**config.mk**
```make
export PLATFORM = asap7
export DESIGN_NAME = uart_rx_fifo
export DESIGN_NICKNAME = d
export VERILOG_FILES = /design/src/rtl/uart_pkg.sv /design/src/rtl/sync_fifo.sv /design/src/rtl/uart_rx_fifo.sv
export SDC_FILE = /design/constraint.sdc
export NUM_CORES = 1
export LEC_CHECK = 0
export ABC_AREA = 1
export BUFFER_PORTS_ARGS = -buffer_cell BUFx2_ASAP7_75t_R
export CAP_MARGIN = 20
export CELL_PAD_IN_SITES_DETAIL_PLACEMENT = 1
export CELL_PAD_IN_SITES_GLOBAL_PLACEMENT = 2
export CORE_ASPECT_RATIO = 1.2
export CORE_MARGIN = 3
export CORE_UTILIZATION = 45
export CORNER = BC
export CTS_CLUSTER_DIAMETER = 40
export DETAILED_ROUTE_END_ITERATION = 12
export MAX_ROUTING_LAYER = M5
export PLACE_DENSITY = 0.93
export SLEW_MARGIN = 20
export SYNTH_ARGS = -nofsm -noshare
export SYNTH_HDL_FRONTEND = slang
export SYNTH_SLANG_ARGS = --single-unit
```
**constraint.sdc**
```tcl
# times in ps, capacitances in fF
create_clock -name clk -period 640 [get_ports clk]
set_input_delay 32 -clock clk [delete_from_list [all_inputs] [get_ports clk]]
set_output_delay 32 -clock clk [all_outputs]
set_load 0.5 [all_outputs]
```
**src/rtl/uart_pkg.sv**
```systemverilog
// -----------------------------------------------------------------------------
// uart_pkg
//   Shared definitions for the UART receiver slice:
//     - uart_state_e  : encoding of the receive frame FSM
//     - PARITY_*      : parity mode constants used by the PARITY parameter
//     - parity_error(): parity check for one received frame
//   No ports; imported by uart_rx_fifo.
// -----------------------------------------------------------------------------
package uart_pkg;

    typedef enum logic [2:0] {
        ST_IDLE   = 3'd0,
        ST_START  = 3'd1,
        ST_DATA   = 3'd2,
        ST_PARITY = 3'd3,
        ST_STOP   = 3'd4
    } uart_state_e;

    localparam int PARITY_NONE = 0;
    localparam int PARITY_EVEN = 1;
    localparam int PARITY_ODD  = 2;

    // data_xor is the XOR of all received data bits, sample is the received
    // parity bit. With even parity the XOR of data and parity must be 0,
    // with odd parity it must be 1; anything else is an error.
    function automatic logic parity_error(input logic data_xor,
                                          input logic sample,
                                          input logic odd_mode);
        return ((data_xor ^ sample) != odd_mode);
    endfunction

endpackage

```
**src/rtl/sync_fifo.sv**
```systemverilog
// -----------------------------------------------------------------------------
// sync_fifo
//   Single-clock FIFO with show-ahead head data.
//   Ports:
//     clk, rst_n        : clock, asynchronous active-low reset
//     wr_en, wr_data    : push request and data
//     rd_en             : pop request (ignored while empty)
//     rd_data           : head entry, forced to 0 while empty
//     valid             : FIFO not empty
//     full              : FIFO full
//   A push while full is accepted only if a pop happens in the same cycle;
//   otherwise the write is dropped and the FIFO is left unchanged.
// -----------------------------------------------------------------------------
module sync_fifo #(
    parameter int WIDTH = 10,
    parameter int DEPTH = 4
) (
    input  logic             clk,
    input  logic             rst_n,
    input  logic             wr_en,
    input  logic [WIDTH-1:0] wr_data,
    input  logic             rd_en,
    output logic [WIDTH-1:0] rd_data,
    output logic             valid,
    output logic             full
);

    localparam int AW = $clog2(DEPTH);

    // One extra pointer bit distinguishes full from empty when the
    // address bits match.
    logic [AW:0]      wr_ptr;
    logic [AW:0]      rd_ptr;
    logic [WIDTH-1:0] mem [DEPTH];

    logic empty;
    logic do_push;
    logic do_pop;

    assign empty   = (wr_ptr == rd_ptr);
    assign full    = (wr_ptr[AW] != rd_ptr[AW]) &&
                     (wr_ptr[AW-1:0] == rd_ptr[AW-1:0]);
    assign do_pop  = rd_en & ~empty;
    // When full, the slot being freed by a same-cycle pop is the one written.
    assign do_push = wr_en & (~full | do_pop);

    always_ff @(posedge clk or negedge rst_n) begin
        if (!rst_n) begin
            wr_ptr <= '0;
            rd_ptr <= '0;
        end else begin
            if (do_push) begin
                wr_ptr <= wr_ptr + 1'b1;
            end
            if (do_pop) begin
                rd_ptr <= rd_ptr + 1'b1;
            end
        end
    end

    always_ff @(posedge clk) begin
        if (do_push) begin
            mem[wr_ptr[AW-1:0]] <= wr_data;
        end
    end

    assign valid   = ~empty;
    assign rd_data = empty ? '0 : mem[rd_ptr[AW-1:0]];

endmodule

```
**src/rtl/uart_rx_fifo.sv**
```systemverilog
// -----------------------------------------------------------------------------
// uart_rx_fifo
//   UART receiver with a frame FIFO on the output side.
//   Parameters:
//     WAIT_DIV   : clock cycles per UART bit (4..65535)
//     DATA_BITS  : data bits per frame (5..9)
//     PARITY     : PARITY_NONE / PARITY_EVEN / PARITY_ODD
//     STOP_BITS  : stop bits checked per frame (1 or 2)
//     FIFO_DEPTH : received-frame entries (power of two, 2..64)
//   Ports:
//     clk, rst_n : clock, asynchronous active-low reset
//     uart_in    : asynchronous serial input, idle high
//     rdata      : data of the FIFO head entry
//     rerr       : head entry flags {parity_err, frame_err}
//     rvalid     : FIFO not empty
//     rready     : consumer pop request
//     overflow   : sticky flag, a frame was lost because the FIFO was full
//     clr_ovf    : synchronous clear of overflow
//     busy       : receiver not in IDLE
//     dbg_state  : current frame FSM state
//
//   Read handshake: the head entry (rdata/rerr) is presented while
//   rvalid=1 and held stable until it is popped; a pop happens on a clock
//   edge where rvalid=1 and rready=1. rready while rvalid=0 has no effect.
// -----------------------------------------------------------------------------
module uart_rx_fifo
    import uart_pkg::*;
#(
    parameter int WAIT_DIV   = 8,
    parameter int DATA_BITS  = 8,
    parameter int PARITY     = 0,
    parameter int STOP_BITS  = 1,
    parameter int FIFO_DEPTH = 4
) (
    input  logic                 clk,
    input  logic                 rst_n,
    input  logic                 uart_in,
    output logic [DATA_BITS-1:0] rdata,
    output logic [1:0]           rerr,
    output logic                 rvalid,
    input  logic                 rready,
    output logic                 overflow,
    input  logic                 clr_ovf,
    output logic                 busy,
    output uart_state_e          dbg_state
);

    localparam int          ENTRY_W    = DATA_BITS + 2;
    localparam logic [15:0] HALF_LAST  = 16'(WAIT_DIV / 2 - 1);
    localparam logic [15:0] BIT_LAST   = 16'(WAIT_DIV - 1);
    localparam logic [3:0]  DATA_LAST  = 4'(DATA_BITS - 1);
    localparam logic [3:0]  STOP_LAST  = 4'(STOP_BITS - 1);
    localparam logic        HAS_PARITY = (PARITY != PARITY_NONE);
    localparam logic        ODD_MODE   = (PARITY == PARITY_ODD);

    // ------------------------------------------------------------------
    // Input synchroniser; reset to the idle line level so that a reset
    // never looks like a start bit.
    // ------------------------------------------------------------------
    logic sync1;
    logic sync2;
    logic rx;

    always_ff @(posedge clk or negedge rst_n) begin
        if (!rst_n) begin
            sync1 <= 1'b1;
            sync2 <= 1'b1;
        end else begin
            sync1 <= uart_in;
            sync2 <= sync1;
        end
    end

    assign rx = sync2;

    // ------------------------------------------------------------------
    // Frame FSM
    // ------------------------------------------------------------------
    uart_state_e          state;
    logic [15:0]          baud_cnt;
    logic [3:0]           bit_cnt;
    logic [DATA_BITS-1:0] shift_reg;
    logic                 par_err;
    logic                 frame_err;
    logic                 push_valid;
    logic [ENTRY_W-1:0]   push_word;
    logic                 busy_q;
    logic                 baud_tick;

    // In START the counter only runs to the half-bit point; after that every
    // sample is one full bit period later, so samples land mid-bit.
    assign baud_tick = (baud_cnt == BIT_LAST);

    always_ff @(posedge clk or negedge rst_n) begin
        if (!rst_n) begin
            state      <= ST_IDLE;
            baud_cnt   <= '0;
            bit_cnt    <= '0;
            shift_reg  <= '0;
            par_err    <= 1'b0;
            frame_err  <= 1'b0;
            push_valid <= 1'b0;
            push_word  <= '0;
            busy_q     <= 1'b0;
        end else begin
            push_valid <= 1'b0;
            case (state)
                ST_IDLE: begin
                    if (!rx) begin
                        state     <= ST_START;
                        baud_cnt  <= '0;
                        bit_cnt   <= '0;
                        par_err   <= 1'b0;
                        frame_err <= 1'b0;
                        busy_q    <= 1'b1;
                    end
                end

                ST_START: begin
                    if (baud_cnt == HALF_LAST) begin
                        baud_cnt <= '0;
                        if (!rx) begin
                            state <= ST_DATA;
                        end else begin
                            // Line went back high: a glitch, not a start bit.
                            state  <= ST_IDLE;
                            busy_q <= 1'b0;
                        end
                    end else begin
                        baud_cnt <= baud_cnt + 16'd1;
                    end
                end

                ST_DATA: begin
                    if (baud_tick) begin
                        baud_cnt  <= '0;
                        // LSB arrives first, so shift in from the top.
                        shift_reg <= {rx, shift_reg[DATA_BITS-1:1]};
                        if (bit_cnt == DATA_LAST) begin
                            bit_cnt <= '0;
                            state   <= HAS_PARITY ? ST_PARITY : ST_STOP;
                        end else begin
                            bit_cnt <= bit_cnt + 4'd1;
                        end
                    end else begin
                        baud_cnt <= baud_cnt + 16'd1;
                    end
                end

                ST_PARITY: begin
                    if (baud_tick) begin
                        baud_cnt <= '0;
                        par_err  <= parity_error(^shift_reg, rx, ODD_MODE);
                        state    <= ST_STOP;
                    end else begin
                        baud_cnt <= baud_cnt + 16'd1;
                    end
                end

                ST_STOP: begin
                    if (baud_tick) begin
                        baud_cnt <= '0;
                        if (!rx) begin
                            frame_err <= 1'b1;
                        end
                        if (bit_cnt == STOP_LAST) begin
                            // The last stop sample is folded in directly so
                            // the entry is complete on the push cycle.
                            bit_cnt    <= '0;
                            state      <= ST_IDLE;
                            busy_q     <= 1'b0;
                            push_valid <= 1'b1;
                            push_word  <= {par_err, frame_err | ~rx, shift_reg};
                        end else begin
                            bit_cnt <= bit_cnt + 4'd1;
                        end
                    end else begin
                        baud_cnt <= baud_cnt + 16'd1;
                    end
                end

                default: begin
                    state  <= ST_IDLE;
                    busy_q <= 1'b0;
                end
            endcase
        end
    end

    assign busy      = busy_q;
    assign dbg_state = state;

    // ------------------------------------------------------------------
    // Frame FIFO and overflow tracking
    // ------------------------------------------------------------------
    logic [ENTRY_W-1:0] head;
    logic               fifo_full;
    logic               pop;
    logic               ovf_event;

    sync_fifo #(
        .WIDTH (ENTRY_W),
        .DEPTH (FIFO_DEPTH)
    ) u_fifo (
        .clk     (clk),
        .rst_n   (rst_n),
        .wr_en   (push_valid),
        .wr_data (push_word),
        .rd_en   (rready),
        .rd_data (head),
        .valid   (rvalid),
        .full    (fifo_full)
    );

    assign pop       = rvalid & rready;
    // A same-cycle pop makes room, so only an unmatched push into a full
    // FIFO loses a frame.
    assign ovf_event = push_valid & fifo_full & ~pop;

    always_ff @(posedge clk or negedge rst_n) begin
        if (!rst_n) begin
            overflow <= 1'b0;
        end else if (ovf_event) begin
            overflow <= 1'b1;
        end else if (clr_ovf) begin
            overflow <= 1'b0;
        end
    end

    assign rdata = head[DATA_BITS-1:0];
    assign rerr  = head[ENTRY_W-1:DATA_BITS];

endmodule

```
**asap7_excerpts/config.mk**
```make
# Excerpt of asap7/config.mk
# A value set with ?= is a default, which the design's own settings replace.
export DONT_USE_CELLS          = *x1p*_ASAP7* *xp*_ASAP7*
export DONT_USE_CELLS          += SDF* ICG*
export IO_PLACER_H             ?= M4
export IO_PLACER_V             ?= M5
export MIN_ROUTING_LAYER       ?= M2
export MIN_CLK_ROUTING_LAYER   ?= M4
export MAX_ROUTING_LAYER       ?= M7
```
**asap7_excerpts/tech.lef**
```lef
# Excerpt of asap7/lef/asap7_tech_1x_201209.lef
LAYER M1
  TYPE ROUTING ;
  DIRECTION VERTICAL ;
  PITCH 0.036 ;
  WIDTH 0.018 ;
END M1
LAYER M2
  TYPE ROUTING ;
  DIRECTION HORIZONTAL ;
  WIDTH 0.018 ;
  PITCH 0.045 0.036 ;
END M2
LAYER M3
  TYPE ROUTING ;
  DIRECTION VERTICAL ;
  PITCH 0.036 ;
  WIDTH 0.018 ;
END M3
LAYER M4
  TYPE ROUTING ;
  DIRECTION HORIZONTAL ;
  PITCH 0.048 ;
  WIDTH 0.024 ;
END M4
LAYER M5
  TYPE ROUTING ;
  DIRECTION VERTICAL ;
  PITCH 0.048 ;
  WIDTH 0.024 ;
END M5
LAYER M6
  TYPE ROUTING ;
  DIRECTION HORIZONTAL ;
  PITCH 0.064 ;
  WIDTH 0.032 ;
END M6
LAYER M7
  TYPE ROUTING ;
  DIRECTION VERTICAL ;
  PITCH 0.064 ;
  WIDTH 0.032 ;
  TYPE ROUTING ;
  DIRECTION VERTICAL ;
END M7
# Excerpt of asap7/lef/asap7sc7p5t_28_R_1x_220121a.lef
SITE asap7sc7p5t
  CLASS CORE ;
  SIZE 0.054 BY 0.270 ;
END asap7sc7p5t
```
**asap7_excerpts/setRC.tcl**
```tcl
# Excerpt of asap7/setRC.tcl
# Resistance in kohm and capacitance in fF, per um of wire. Final timing uses extracted values instead.
set_layer_rc -layer M2 -resistance 4.62311E-02 -capacitance 1.84542E-01
set_layer_rc -layer M3 -resistance 3.63251E-02 -capacitance 1.53955E-01
set_layer_rc -layer M4 -resistance 2.03083E-02 -capacitance 1.89434E-01
set_layer_rc -layer M5 -resistance 1.93005E-02 -capacitance 1.71593E-01
set_layer_rc -layer M6 -resistance 1.18619E-02 -capacitance 1.76146E-01
set_layer_rc -layer M7 -resistance 1.25311E-02 -capacitance 1.47030E-01
set_wire_rc -signal -resistance 3.23151E-02 -capacitance 1.73323E-01
set_wire_rc -clock -resistance 5.13971E-02 -capacitance 1.44549E-01
```
**asap7_excerpts/cells.lib**
```liberty
/* Parts of the Liberty data used for synthesis and timing (excerpt, values as in the source). It
   holds, for a selection of cell families, the type with the most total area after synthesis of the
   first run. Some cells of the worst setup path after synthesis of the first run are included. Some
   of that path's arcs have their delay table, in full. Where several tables fit an arc's edges, the
   slowest sets its delay; tables that set no delay on this path are left out. The other tables are
   samples, cut to their first index points. All files have the units and conditions of the first.
   Other cells, attributes and tables are omitted. */
/* asap7/lib/NLDM/asap7sc7p5t_AO_RVT_FF_nldm_211120.lib.gz */
library (asap7sc7p5t_AO_RVT_FF_nldm_211120) {
  delay_model : table_lookup;
  capacitive_load_unit (1,ff);
  leakage_power_unit : "1pW";
  time_unit : "1ps";
  voltage_unit : "1V";
  nom_temperature : 0;
  nom_voltage : 0.77;
  operating_conditions (PVT_0P77V_0C) {
    process : 1;
    temperature : 0;
    voltage : 0.77;
  }
  lu_table_template (delay_template_7x7_x1) {
    variable_1 : input_net_transition;
    variable_2 : total_output_net_capacitance;
  }
  cell (AO21x2_ASAP7_75t_R) {
    area : 0.10206;
    pin (Y) {
      direction : output;
      function : "(A1 * A2) + (B)";
      max_capacitance : 92.16;
      timing () {
        related_pin : "B";
        timing_sense : positive_unate;
        timing_type : combinational;
        when : "(!A1 * A2)";
        cell_rise (delay_template_7x7_x1) {
          index_1 ("5, 10, 20, 40, 80, 160, 320");
          index_2 ("1.44, 2.88, 5.76, 11.52, 23.04, 46.08, 92.16");
          values ( \
            "11.8225, 14.0856, 18.1421, 25.875, 41.1293, 71.5359, 132.269", \
            "13.3961, 15.6574, 19.7166, 27.4601, 42.7185, 73.1292, 133.864", \
            "15.9764, 18.2653, 22.3374, 30.0745, 45.3483, 75.7634, 136.507", \
            "19.4953, 21.8314, 25.9568, 33.7272, 49.038, 79.4501, 140.198", \
            "23.9711, 26.4113, 30.6222, 38.3914, 53.7344, 84.267, 144.957", \
            "29.3924, 32.0813, 36.4641, 44.2767, 59.5077, 89.9553, 150.651", \
            "35.201, 38.3243, 43.0847, 51.0984, 66.3452, 96.8847, 157.531" \
          );
        }
      }
    }
    pin (A1) {
      direction : input;
      capacitance : 0.619635;
    }
    pin (A2) {
      direction : input;
      capacitance : 0.635558;
    }
    pin (B) {
      direction : input;
      capacitance : 0.635811;
    }
  }
}
/* asap7/lib/NLDM/asap7sc7p5t_SIMPLE_RVT_FF_nldm_211120.lib.gz */
library (asap7sc7p5t_SIMPLE_RVT_FF_nldm_250407) {
  lu_table_template (delay_template_7x7) {
    variable_1 : input_net_transition;
    variable_2 : total_output_net_capacitance;
  }
  power_lut_template (power_template_7x7) {
    variable_1 : input_transition_time;
    variable_2 : total_output_net_capacitance;
  }
  cell (NAND2x1_ASAP7_75t_R) {
    area : 0.08748;
    cell_leakage_power : 73.0228;
    leakage_power () {
      value : 73.0228;
    }
    pin (Y) {
      direction : output;
      function : "(!A) + (!B)";
      max_capacitance : 46.08;
    }
    pin (A) {
      direction : input;
      capacitance : 1.07898;
    }
    pin (B) {
      direction : input;
      capacitance : 1.08055;
    }
  }
  cell (NOR2x1_ASAP7_75t_R) {
    area : 0.08748;
    cell_leakage_power : 45.8729;
    leakage_power () {
      value : 45.8729;
    }
    pin (Y) {
      direction : output;
      function : "(!A * !B)";
      max_capacitance : 46.08;
      timing () {
        related_pin : "A";
        timing_sense : negative_unate;
        timing_type : combinational;
        cell_fall (delay_template_7x7) {
          index_1 ("5, 10, 20, 40, 80, 160, 320");
          index_2 ("0.72, 1.44, 2.88, 5.76, 11.52, 23.04, 46.08");
          values ( \
            "6.96654, 8.75091, 12.1944, 18.948, 32.341, 59.0431, 112.399", \
            "8.47459, 10.2766, 13.7406, 20.5226, 33.9263, 60.629, 113.963", \
            "10.7685, 13.0528, 16.8839, 23.7075, 37.1277, 63.8568, 117.242", \
            "13.8616, 16.8677, 21.8466, 29.9675, 43.6113, 70.3589, 123.718", \
            "18.0619, 21.9238, 28.4973, 39.1519, 55.9191, 83.3349, 136.721", \
            "23.8376, 28.8276, 37.3514, 51.4132, 73.4674, 107.691, 162.808", \
            "31.9482, 38.4618, 49.5851, 67.7862, 96.8577, 141.957, 211.3" \
          );
        }
      }
      internal_power () {
        related_pin : "B";
        rise_power (power_template_7x7) {
          index_1 ("5, 10");
          index_2 ("0.72, 1.44");
          values ( \
            "0.582777, 0.596245", \
            "0.567803, 0.578972" \
          );
        }
      }
    }
    pin (A) {
      direction : input;
      capacitance : 1.08944;
    }
    pin (B) {
      direction : input;
      capacitance : 1.10419;
    }
  }
}
/* asap7/lib/NLDM/asap7sc7p5t_SEQ_RVT_FF_nldm_220123.lib */
library (asap7sc7p5t_SEQ_RVT_FF_nldm_220123) {
  lu_table_template (delay_template_7x7) {
    variable_1 : input_net_transition;
    variable_2 : total_output_net_capacitance;
  }
  power_lut_template (passive_power_template_7x1) {
    variable_1 : input_transition_time;
  }
  cell (DFFASRHQNx1_ASAP7_75t_R) {
    area : 0.37908;
    leakage_power () {
      value : 190.671;
    }
    pin (QN) {
      direction : output;
      function : "IQN";
      max_capacitance : 46.08;
      timing () {
        related_pin : "CLK";
        timing_sense : non_unate;
        timing_type : rising_edge;
        cell_fall (delay_template_7x7) {
          index_1 ("5, 10, 20, 40, 80, 160, 320");
          index_2 ("0.72, 1.44, 2.88, 5.76, 11.52, 23.04, 46.08");
          values ( \
            "36.5224, 40.4407, 46.7566, 56.3899, 71.9257, 99.6584, 153.253", \
            "38.0546, 41.9779, 48.2945, 57.9249, 73.4601, 101.169, 154.744", \
            "40.8568, 44.7739, 51.0991, 60.73, 76.2625, 103.966, 157.508", \
            "45.0069, 48.9207, 55.2367, 64.8754, 80.4174, 108.155, 161.747", \
            "50.5199, 54.4289, 60.7485, 70.3828, 85.9414, 113.695, 167.257", \
            "57.7569, 61.6462, 67.9493, 77.5765, 93.1119, 120.851, 174.49", \
            "66.8251, 70.6945, 76.9778, 86.5942, 102.135, 129.85, 183.41" \
          );
        }
      }
    }
    pin (CLK) {
      direction : input;
      capacitance : 0.503152;
      internal_power () {
        when : "(!D * !RESETN * !SETN * !QN)";
        rise_power (passive_power_template_7x1) {
          index_1 ("5, 10");
          values ( \
            "0.3345, 0.32966" \
          );
        }
      }
    }
    pin (D) {
      direction : input;
      capacitance : 0.623429;
    }
    pin (RESETN) {
      direction : input;
      capacitance : 0.802909;
    }
    pin (SETN) {
      direction : input;
      capacitance : 1.16446;
    }
    ff (IQN,IQNN) {
      clear : "!SETN";
      clocked_on : "CLK";
      next_state : "!D";
      preset : "!RESETN";
    }
  }
}
```
[The excerpt's cells in the synthesized netlist of the first run]
Instances and area
  DFFASRHQNx1: number 54, area 20.470 um^2
  NOR2x1: number 83, area 7.261 um^2
  NAND2x1: number 73, area 6.386 um^2
  AO21x2: number 2, area 0.204 um^2
  types not in the excerpt (27): number 354, area 41.772 um^2
  total: number 566, area 76.093 um^2

[Worst setup path after synthesis of the first run, arc by arc]
Ideal clock, no wire load.
Launch
  path type: register to register
  launch clock arrival: 0.0 ps
Arcs
  DFFASRHQNx1: arc CLK -> QN, edge in and out rise -> fall, slew at the input 0.0 ps, load capacitance 4.82 fF, cell delay 51.7 ps
  NAND2x1: arc A -> Y, edge in and out fall -> rise, slew at the input 36.0 ps, load capacitance 2.11 fF, cell delay 20.9 ps
  NOR2x1: arc A -> Y, edge in and out rise -> fall, slew at the input 24.0 ps, load capacitance 2.36 fF, cell delay 16.4 ps
  NAND2x1: arc B -> Y, edge in and out fall -> rise, slew at the input 19.3 ps, load capacitance 2.23 fF, cell delay 15.0 ps
  NOR2x2: arc B -> Y, edge in and out rise -> fall, slew at the input 19.7 ps, load capacitance 3.96 fF, cell delay 13.0 ps
  NAND2x2: arc B -> Y, edge in and out fall -> rise, slew at the input 16.0 ps, load capacitance 7.26 fF, cell delay 18.1 ps
  NOR2x2: arc B -> Y, edge in and out rise -> fall, slew at the input 28.1 ps, load capacitance 9.02 fF, cell delay 21.8 ps
  BUFx6f: arc A -> Y, edge in and out fall -> fall, slew at the input 34.3 ps, load capacitance 7.28 fF, cell delay 22.0 ps
  NOR2x1: arc B -> Y, edge in and out fall -> rise, slew at the input 10.5 ps, load capacitance 0.63 fF, cell delay 7.2 ps
  AO21x2: arc B -> Y, edge in and out rise -> rise, slew at the input 11.0 ps, load capacitance 0.62 fF, cell delay 12.4 ps
At the end point
  arrival time: 198.7 ps
  required time: 625.4 ps
  setup slack: 426.7 ps

==> out/metrics.yaml, run 1 <==
status:
  run_status: "complete, no violations"
layout:
  largest_register_ff_count: 40
  insertedDiodeCount: 0
  fillCellCount: 1117
  area_growth_syn_to_layout_pct: 9.37
  drive_above_1_share: 0.176
  layout.cell_area.non_filler_um2: 83.2
  final_nets: 636
route:
  first_pass_iteration_count_of_the_detailed_router: 4
  post_drt_wl_per_cell_um: 1.70
  post_drt_via_cell_ratio: 6.00
  m3WireLength_um: 697
  route.detailed.drc: 0
  wl_m4_um: 42
  top_signal_layer_used: "M5"
  wl_m2_um: 485
  via_count: 4430
  totalWireLength_mm: 1.26
  initial_drc_count: 90
  ant_nets: 0
synthesis:
  most_instantiated_cells_after_synthesis: "NOR2x1_ASAP7_75t_R (83), INVx1_ASAP7_75t_R (76), NAND2x1_ASAP7_75t_R (73)"
  netlist.top_cell.by_area: "DFFASRHQNx1_ASAP7_75t_R"
  yosysMostFrequentCell: "NOR2x1_ASAP7_75t_R"
  postSynthRegisterBits: 94
  synth_comb_area_leader: "simple AND/OR/NAND/NOR gates"
  yosysSeqAreaShare: 0.422
  yosysWarningCount: 1
  synth_area_per_cell_um2: 0.134
  synthAdderAreaFrac: 0
  ys_top_cells_by_area: "DFFASRHQNx1_ASAP7_75t_R (27%), DFFHQNx1_ASAP7_75t_R (15%), NOR2x1_ASAP7_75t_R (9.5%)"
  netlist_instances: 566
  share_of_flip_flops_with_an_asynchronous_set_or_reset: 0.574
  area_fraction_in_and_or_nand_and_nor_cells_after_synthesis: 0.268
  synth.distinct_cells: 31
  ys.flop_type: "DFFASRHQNx1_ASAP7_75t_R"
  post_synthesis_cell_area_um2: 76.1
  synth_xor_xnor_area_share: 0.0443
  synth-compound-area-share: 0.189
  synth_top_cell_area_share: 0.269
setup_path:
  launch_point_of_the_worst_reg_to_reg_path: "u_fifo.rd_ptr[0]"
  critical_path.startpoint: "u_fifo.rd_ptr[0]"
  setup.reg_to_reg.worst_slack_ps: 357
  worst_setup_path_end_kind: "output port"
  timing.critical_path.from_type: "register"
  worst-endpoint-required_ps: 608
  timing.critical_path.arrival_ps: 296
  worst_path_fanout_max: 13
  critical_path_class: "register to output port"
clocking:
  clock_tree_from_tritoncts: "done"
  tritoncts_sinks: 94
  cts_buffer_depth: 2
  clkLatencyLatePin_ps: 50
  clock_input_transition_at_the_sequential_cells_of_the_worst_setup_and_hold_paths_ps: 22
  cts.repair_timing.setup_buffer_count: 0
  cts-htree-levels: 3
  root_buffer: "BUFx4_ASAP7_75t_R"
  numCtsBuffers: 9
die:
  die_area_um2: 362
  die-width_um: 17.9
  placementRows: 51
  die_h_um: 20.2
  number_of_primary_i_o_pins: 21
  initial_core_utilization: 0.467
  core_area_um2: 163
place:
  placedInstanceArea_um2: 80.7
  routabilityCongestion: 0.554
  io_buffers: 20
  place.detailed.hpwl_um: 984
sta:
  slew_headroom: 0.391
  period_needed_ps: 328
  rsz0062_at_grt: "false"
  fmax_ghz: 3.05
  totalNegativeSetupSlack_ps: 0
  final.period_utilization: 0.512
  setup_viol: 0
  final_max_slew_viol_count: 0
  worst_margin_pin_slew_ps: 195
  report.final.hold_viol_count: 0
  timing.clock.skew_ps: 3.77
power_and_ir_drop:
  power.static_leakage_nw: 43.8
  power.share.combinational: 0.444
  vdd_ir_drop_max_mv: 1.91
  p_int_mw: 0.395
  sw_ratio: 0.408
  power.net_switching_mw: 0.272
  seq_power_share: 0.348
  power_frac_clock: 0.208
  power.total_mw: 0.667
  p_per_area_nw_per_um2: 8010
flow_run:
  max_cap_violations: 0
worst_hold_path:
  min_from: "clr_ovf"
  min_path_type: "input port to register"
global_routing:
  globalRouteOverflowTotal: 0
  grt_first_pass_wirelength_mm: 2.13
  groute.usage.overall: 0.0573
  grt_max_degree: 55
  vias_in_the_first_global_route: 4514
## worst max-delay path, stage by stage (launching register included)
cell and delay, ps:
DFFASRHQNx1_ASAP7_75t_R 75, INVx1_ASAP7_75t_R 67, NOR2x1_ASAP7_75t_R 41, AO22x1_ASAP7_75t_R 31, OA21x2_ASAP7_75t_R 17, BUFx2_ASAP7_75t_R 13
## repair_timing
item	CTS	global route
resized for setup	0	0
hold buffers	3	1
endpoints found under the hold margin	2	1
## cell usage in the layout (no fill, tap or decap)
cell type,netlist,final
OA21x2_ASAP7_75t_R,11,11
BUFx4_ASAP7_75t_R,0,9
XOR2x2_ASAP7_75t_R,16,16
NAND3x1_ASAP7_75t_R,8,8
AO21x2_ASAP7_75t_R,2,2
NOR3x1_ASAP7_75t_R,4,4
AOI21x1_ASAP7_75t_R,19,19
DFFASRHQNx1_ASAP7_75t_R,54,54
INVx2_ASAP7_75t_R,4,4
BUFx12_ASAP7_75t_R,0,1
AND2x6_ASAP7_75t_R,1,1
CKINVDCx5p33_ASAP7_75t_R,0,1
AO32x1_ASAP7_75t_R,1,1
INVx5_ASAP7_75t_R,0,3
XNOR2x2_ASAP7_75t_R,5,5
OR4x1_ASAP7_75t_R,1,1
OAI21x1_ASAP7_75t_R,41,41
OR2x2_ASAP7_75t_R,1,1
AO21x1_ASAP7_75t_R,53,53
AND3x4_ASAP7_75t_R,5,5
CKINVDCx6p67_ASAP7_75t_R,0,1
DFFHQNx1_ASAP7_75t_R,40,40
NAND2x1_ASAP7_75t_R,73,73
AND3x1_ASAP7_75t_R,7,7
TIEHIx1_ASAP7_75t_R,1,54
AO22x1_ASAP7_75t_R,10,10
INVx3_ASAP7_75t_R,1,2
NOR2x1_ASAP7_75t_R,83,83
AND3x2_ASAP7_75t_R,3,3
INVx1_ASAP7_75t_R,76,76
NOR2x2_ASAP7_75t_R,4,4
AND2x2_ASAP7_75t_R,14,14
BUFx2_ASAP7_75t_R,13,24
NAND2x2_ASAP7_75t_R,5,5
## area by class of cell
cell class / instances / area, um2 / share of cell area
inverters: 81 / 3.63 / 0.0436
repair buffers: 24 / 1.75 / 0.0210
clock inverters: 6 / 1.05 / 0.0126
tie cells: 54 / 2.36 / 0.0284
multi-input cells: 367 / 38.2 / 0.459
clock buffers: 10 / 1.15 / 0.0138
flip-flops and latches: 94 / 32.1 / 0.386
well taps: 102 / 2.97 / 0.0357
## cells by family after synthesis
group / count (synthesis)
AND/OR/NAND/NOR: 209
AO/OA/AOI/OAI: 137
buffers and inverters: 104
flip-flops: 94
XOR/XNOR: 21
other: 1
## per-stage QoR
step           hold slack, ps  std cells  setup WS, ps   util
3_3_place_gp             31.2        718           364  0.496
6_report                 6.42        738           312  0.511
5_1_grt                  4.09        738           298  0.511
2_1_floorplan            6.21        619           427      -
3_5_place_dp             31.6        718           359  0.496
4_1_cts                0.0100        737           308  0.511
## path summary, 6_finish.rpt
path	cells past startpoint	endpoint
min in group asynchronous	1	u_fifo.rd_ptr[2]
worst min-delay path	4	overflow
max in group asynchronous	1	sync1
worst min register to register	1	rx
worst max register to register	5	u_fifo.wr_ptr[2]
worst max-delay path	5	rdata[3]
## layer usage
metal  up-vias  global-route usage
M1        1850                   -
M7           -                   -
M6           0                   -
M2        2466              0.0861
M5           0              0.0152
M4          26             0.00826
M3          88               0.101
## power groups by stage
stage          sequential, mW  combinational, mW  clock [mW]
2_1_floorplan           0.230              0.260           0
3_3_place_gp            0.239              0.296           0
3_5_place_dp            0.239              0.300           0
4_1_cts                 0.232              0.301       0.141
5_1_grt                 0.233              0.313       0.147
6_report                0.232              0.296       0.139
Power figures use the tool's default switching activity.
==> run 2, diff against run 1 <==
--- a/config.mk
+++ b/config.mk
@@ -12,12 +12,12 @@
 export CELL_PAD_IN_SITES_GLOBAL_PLACEMENT = 2
 export CORE_ASPECT_RATIO = 1.2
 export CORE_MARGIN = 3
-export CORE_UTILIZATION = 45
+export CORE_UTILIZATION = 42
 export CORNER = BC
 export CTS_CLUSTER_DIAMETER = 40
 export DETAILED_ROUTE_END_ITERATION = 12
 export MAX_ROUTING_LAYER = M5
-export PLACE_DENSITY = 0.93
+export PLACE_DENSITY = 0.88
 export SLEW_MARGIN = 20
 export SYNTH_ARGS = -nofsm -noshare
 export SYNTH_HDL_FRONTEND = slang
==> constraint.sdc (replaced) <==
# times in ps, capacitances in fF
create_clock -name clk -period 340 [get_ports clk]
set_input_delay 17 -clock clk [delete_from_list [all_inputs] [get_ports clk]]
set_output_delay 17 -clock clk [all_outputs]
set_load 0.5 [all_outputs]
==> run 2 against run 1 <==
Effect of this change:
- critical path depth increased by 2
- non-clock buffer count rose by 15
- register-to-register slack got worse by 260 ps
- first-iteration DRC count is 29% lower
==> out/metrics.yaml, run 2 (same netlist as run 1, synthesis figures left out) <==
setup_path:
  critical-path-max-stage-delay_ps: 42
  worst_path_fanout_max: 13
  timing.critical_path.from_type: "register"
  cp_cell_sequence: "BUFx3, XOR2x2, NOR2x1, AND2x2, INVx1, OA21x2, BUFx2"
  setup.reg_to_reg.worst_slack_ps: 94
  cell_family_with_the_largest_share_of_critical_path_delay: "buffers and inverters"
  critical_path_class: "register to output port"
  critical_path.slowest_cell: "DFFASRHQNx1_ASAP7_75t_R"
  worst-endpoint-required_ps: 323
  worst_setup_path_end_kind: "output port"
  timing.critical_path.arrival_ps: 246
  cp.buffers_inverters: 3
sta:
  setup_viol: 0
  period_needed_ps: 263
  fmax_ghz: 3.80
  rsz0062_at_grt: "false"
  totalNegativeSetupSlack_ps: 0
  fin_hold_ws_ps: 6.86
  final_max_slew_viol_count: 0
  slew_headroom: 0.596
  final.period_utilization: 0.775
  timing.clock.skew_ps: 4.02
  worst_margin_pin_slew_ps: 129
  report.final.hold_viol_count: 0
power_and_ir_drop:
  p_int_mw: 0.753
  power.net_switching_mw: 0.526
  power_frac_clock: 0.212
  vdd_ir_drop_max_mv: 3.60
  power.share.combinational: 0.454
  power.static_leakage_nw: 44.8
  seq_power_share: 0.334
  p_per_area_nw_per_um2: 15100
  sw_ratio: 0.411
die:
  number_of_primary_i_o_pins: 21
  initial_core_utilization: 0.434
  die_area_um2: 379
  placementRows: 53
  core_area_um2: 175
  die-width_um: 18.3
  die_h_um: 20.7
layout:
  layout.cells.most_common: "NOR2x1_ASAP7_75t_R"
  area_growth_syn_to_layout_pct: 11.4
  insertedDiodeCount: 0
  area.sequential_um2: 32.1
  drive_above_1_share: 0.195
  fillCellCount: 1159
  final_nets: 651
  multiInputGateArea_um2: 38.2
  largest_register_ff_count: 40
  final_cell_mix: "NOR2x1_ASAP7_75t_R (83), INVx1_ASAP7_75t_R (76), NAND2x1_ASAP7_75t_R (73), DFFASRHQNx1_ASAP7_75t_R (54), TIEHIx1_ASAP7_75t_R (54)"
global_routing:
  vias_in_the_first_global_route: 4602
  grt_first_pass_wirelength_mm: 2.22
  groute.usage.overall: 0.0579
  globalRouteOverflowTotal: 0
  grt_max_degree: 31
route:
  ant_nets: 0
  route.detailed.drc: 0
  totalWireLength_mm: 1.35
  initial_drc_count: 64
  post_drt_wl_per_cell_um: 1.78
  post_drt_via_cell_ratio: 6.02
  first_pass_iteration_count_of_the_detailed_router: 4
  via_count: 4554
status:
  run_status: "complete, no violations"
place:
  place.detailed.hpwl_mm: 1.03
  routabilityCongestion: 0.557
  io_buffers: 20
flow_run:
  max_cap_violations: 0
clocking:
  cts_buffer_depth: 2
  numCtsBuffers: 9
  clkLatencyLatePin_ps: 51
  root_buffer: "BUFx4_ASAP7_75t_R"
  cts.repair_timing.setup_buffer_count: 0
  cts-htree-levels: 3
  tritoncts_sinks: 94
  clock_tree_from_tritoncts: "done"
  clock_input_transition_at_the_sequential_cells_of_the_worst_setup_and_hold_paths_ps: 24
  cts_repair_resize_count: 0
worst_hold_path:
  min_path_type: "input port to async pin"
## run 2: cell count changes in the layout (fill, tap and decap cells not counted), sizes merged
cell / delta
INV: -1
BUF: +15
CKINVDC: +1
## run 2: final timing paths
check / startpoint / to / cells after the start
max: u_fifo.rd_ptr[0] / rdata[3] / 7
max reg2reg: baud_cnt[8] / push_word[0] / 7
min: rst_n / sync1 / 5
min in group clk: uart_in / sync1 / 5
max in group asynchronous: rst_n / overflow / 5
min reg2reg: sync1 / rx / 1
## run 2: cell type report
class / count / area share
Clock buffer: 10 / 0.0136
Sequential cell: 94 / 0.379
Inverter: 81 / 0.0428
Clock inverter: 6 / 0.0155
Timing Repair Buffer: 39 / 0.0344
Tap cell: 106 / 0.0365
Tie cell: 54 / 0.0279
Multi-Input combinational cell: 367 / 0.450
## run 2: routing by layer
metal,vias up,GRT usage,part of all wire,wire length [um]
M5,0,0.0133,0.023,31
M7,-,-,0,0
M6,0,-,0,0
M4,24,0.0130,0.041,55
M3,82,0.102,0.55,745
M2,2568,0.0848,0.38,515
M1,1880,-,-,-
## run 2: power groups by stage
stage	Combinational (mW)	Sequential [mW]	Clock, mW
floorplan	0.490	0.432	0
global placement	0.582	0.439	0
detailed placement	0.586	0.441	0
CTS	0.592	0.428	0.277
global route	0.617	0.430	0.288
finish	0.581	0.427	0.271
## run 2: metrics by stage
step	worst slack, ps	util	std cells	total power [mW]	cell area (um2)
global placement	97.0	0.463	727	1.02	81.3
detailed placement	94.0	0.463	727	1.03	81.3
floorplan	127	-	619	0.922	78.4
global route	68.2	0.483	757	1.33	84.8
finish	76.6	0.483	757	1.28	84.8
CTS	74.4	0.483	757	1.30	84.8
## run 2: repair_timing
item | 4_1_cts | 5_1_grt
hold buffers | 14 | 0
endpoints found under the setup margin | 0 | 0
hold endpoints to repair | 33 | 0
## run 2: worst reg2reg max path, delay by kind of cell (launching register included)
family / cells / stage delay, ps
flip-flops: 1 / 56
AO/OA/AOI/OAI: 1 / 19
AND/OR/NAND/NOR: 6 / 168
==> run 3, diff against run 2 <==
--- a/config.mk
+++ b/config.mk
@@ -5,19 +5,19 @@
 export SDC_FILE = /design/constraint.sdc
 export NUM_CORES = 1
 export LEC_CHECK = 0
-export ABC_AREA = 1
+export ABC_AREA = 0
 export BUFFER_PORTS_ARGS = -buffer_cell BUFx2_ASAP7_75t_R
 export CAP_MARGIN = 20
 export CELL_PAD_IN_SITES_DETAIL_PLACEMENT = 1
 export CELL_PAD_IN_SITES_GLOBAL_PLACEMENT = 2
 export CORE_ASPECT_RATIO = 1.2
 export CORE_MARGIN = 3
-export CORE_UTILIZATION = 42
+export CORE_UTILIZATION = 39
 export CORNER = BC
 export CTS_CLUSTER_DIAMETER = 40
 export DETAILED_ROUTE_END_ITERATION = 12
 export MAX_ROUTING_LAYER = M5
-export PLACE_DENSITY = 0.88
+export PLACE_DENSITY = 0.85
 export SLEW_MARGIN = 20
 export SYNTH_ARGS = -nofsm -noshare
 export SYNTH_HDL_FRONTEND = slang
==> constraint.sdc (replaced) <==
# times in ps, capacitances in fF
create_clock -name clk -period 220 [get_ports clk]
set_input_delay 11 -clock clk [delete_from_list [all_inputs] [get_ports clk]]
set_output_delay 11 -clock clk [all_outputs]
set_load 0.5 [all_outputs]
==> run 3 against run 2 <==
Effect of this change:
- sequential share of layout area up 0.72 points
- flip-flop and latch count unchanged
- count of clock-buffer cells in the layout up 2
- die area up 1.6%
- critical path type unchanged
- critical endpoint is now rdata[2]
==> out/metrics.yaml, run 3 <==
sta:
  fin_hold_ws_ps: 4.84
  fmax_ghz: 4.64
  final.period_utilization: 0.980
  slew_headroom: 0.723
  timing.clock.skew_ps: 4.04
  worst_margin_pin_slew_ps: 88.6
  report.final.hold_viol_count: 0
  final_max_slew_viol_count: 0
  setup_viol: 0
  totalNegativeSetupSlack_ps: 0
  period_needed_ps: 216
  setup_ws_ps: 4.48
route:
  post_drt_via_cell_ratio: 6.52
  totalWireLength_mm: 1.39
  route.detailed.drc: 0
  first_pass_iteration_count_of_the_detailed_router: 3
  via_count: 4622
  initial_drc_count: 93
  ant_nets: 0
  post_drt_wl_per_cell_um: 1.96
worst_hold_path:
  min_from: "rready"
  min_delay_path_depth: 4
  min_path_type: "input port to register"
  hold-path-endpoint: "u_fifo.rd_ptr[2]"
synthesis:
  post_synthesis_cell_area_um2: 72.3
  netlist_instances: 502
  synth.distinct_cells: 38
  most_instantiated_cells_after_synthesis: "AOI21x1_ASAP7_75t_R (58), DFFASRHQNx1_ASAP7_75t_R (54), AND2x2_ASAP7_75t_R (41)"
  synth_area_per_cell_um2: 0.144
  yosysSeqAreaShare: 0.445
  yosysMostFrequentCell: "AOI21x1_ASAP7_75t_R"
  postSynthRegisterBits: 94
  ys_top_cells_by_area: "DFFASRHQNx1_ASAP7_75t_R (28%), DFFHQNx1_ASAP7_75t_R (16%), AOI21x1_ASAP7_75t_R (9.4%)"
  yosysWarningCount: 1
  share_of_flip_flops_with_an_asynchronous_set_or_reset: 0.574
  netlist.top_cell.by_area: "DFFASRHQNx1_ASAP7_75t_R"
  synth_top_cell_area_share: 0.283
  ys.flop_type: "DFFASRHQNx1_ASAP7_75t_R"
place:
  numPlacedInstances: 672
  io_buffers: 20
  routabilityCongestion: 0.559
  dp_worst_setup_slack_ps: 10.9
  placedInstanceArea_um2: 78.7
  place.detailed.hpwl_mm: 1.03
layout:
  layout.cell_area.non_filler_um2: 83.2
  area_growth_syn_to_layout_pct: 15.1
  largest_register_ff_count: 40
  layout.cells.most_common: "AOI21x1_ASAP7_75t_R"
  insertedDiodeCount: 0
  final_nets: 602
  fillCellCount: 1139
  finish.cell_count_without_fillers: 709
  final_cell_mix: "AOI21x1_ASAP7_75t_R (58), DFFASRHQNx1_ASAP7_75t_R (54), TIEHIx1_ASAP7_75t_R (54), AND2x2_ASAP7_75t_R (41), DFFHQNx1_ASAP7_75t_R (40)"
  drive_above_1_share: 0.358
clocking:
  clock_input_transition_at_the_sequential_cells_of_the_worst_setup_and_hold_paths_ps: 22
  numCtsBuffers: 9
  cts-htree-levels: 3
  clock_tree_from_tritoncts: "done"
  cts_buffer_depth: 2
  clkLatencyLatePin_ps: 49
  root_buffer: "BUFx4_ASAP7_75t_R"
  tritoncts_sinks: 94
setup_path:
  critical-path-max-stage-delay_ps: 45
  worst-endpoint-required_ps: 209
  cp.buffers_inverters: 2
  critical_path.slowest_cell: "DFFASRHQNx1_ASAP7_75t_R"
  worst_path_fanout_max: 7
  timing.critical_path.arrival_ps: 205
  setup.reg_to_reg.worst_slack_ps: 6
  launch_point_of_the_worst_reg_to_reg_path: "u_fifo.rd_ptr[1]"
  timing.critical_path.from_type: "register"
  cp_cell_sequence: "BUFx6f, XNOR2x2, NAND2x2, OR2x6, OA21x2, BUFx2"
  worstRegToRegCells: 6
  critical_path_class: "register to output port"
  worst_setup_path_end_kind: "output port"
  cell_family_with_the_largest_share_of_critical_path_delay: "flip-flops"
  reg2reg_to: "u_fifo.mem[2][3]"
power_and_ir_drop:
  power.static_leakage_nw: 48.7
  p_per_area_nw_per_um2: 25900
  vdd_ir_drop_max_mv: 5.71
global_routing:
  grt_busiest_layer: "M3"
  groute.layer.m3.usage: 0.0973
  groute.usage.overall: 0.0560
  grt_first_pass_wirelength_mm: 2.20
  grt_use_m4: 0.00993
  vias_in_the_first_global_route: 4553
  globalRouteOverflowTotal: 0
  grt_max_degree: 43
  global_route.usage.m2: 0.0869
die:
  initial_core_utilization: 0.401
  die-width_um: 18.4
  die_area_um2: 385
  core_area_um2: 180
  die_h_um: 20.9
  number_of_primary_i_o_pins: 21
  placementRows: 54
flow_run:
  max_cap_violations: 0
status:
  run_status: "complete, no violations"
## run 3: worst max-delay path by stage
stage	from	depth (start not counted)	end	slack, ps
5_1_grt	u_fifo.rd_ptr[1]	6	rdata[3]	-3
3_5_place_dp	baud_cnt[9]	6	push_word[8]	11
4_1_cts	u_fifo.rd_ptr[1]	5	rdata[4]	0.1
3_3_place_gp	baud_cnt[9]	6	push_word[8]	15
6_report	u_fifo.rd_ptr[1]	6	rdata[2]	4
2_1_floorplan	dbg_state[2]	6	baud_cnt[10]	11
## run 3: where the power goes
part | internal, mW | switching, mW
Sequential | 0.624 | 0.0874
Clock | 0.258 | 0.225
Combinational | 0.515 | 0.448
## run 3: routing by layer
layer	routed length (um)	up-vias
M6	0	0
M4	57	20
M3	772	127
M7	0	-
M5	26	0
M1	-	1846
M2	535	2629
## run 3: kinds of logic (layout without fill, tap and decap cells)
group	count (synthesis)	count (layout)	synth area share
AOI/OAI and AO/OA	125	125	0.200
xor gates and xnor gates	22	22	0.0488
buffers and inverters	79	124	0.0664
DFF	94	94	0.445
other	1	54	0.000605
and+or+nand+nor	181	182	0.240
## run 3: final cells by class
type	instances	area (um2)	share of cell area
multi-input combinational	329	35.6	0.428
sequential	94	32.1	0.386
timing repair buffer	69	5.83	0.0701
tap	108	3.15	0.0379
tie	54	2.36	0.0284
clock buffer	12	2.03	0.0244
inverter	40	1.79	0.0216
clock inverter	3	0.248	0.00298
## run 3: what timing repair did
action,4_1_cts,5_1_grt
resized for setup,5,14
setup buffers,0,2
cloned,0,3
hold endpoints to repair,30,0
pin swaps,0,3
hold buffers,17,0
endpoints found under the setup margin,10,10
## run 3: stage by stage
step | power (mW) | utilization
3_5_place_dp | 1.62 | 0.436
6_report | 2.16 | 0.461
4_1_cts | 2.11 | 0.456
2_1_floorplan | 1.48 | -
3_3_place_gp | 1.61 | 0.436
5_1_grt | 2.24 | 0.461
## run 3: worst reg2reg max path: cells and delay by family (launching register included)
family / cells / stage delay (ps)
simple gates: 3 / 93
flops: 1 / 45
xor+xnor: 1 / 25
compound gates: 1 / 20
buf+inv: 1 / 18
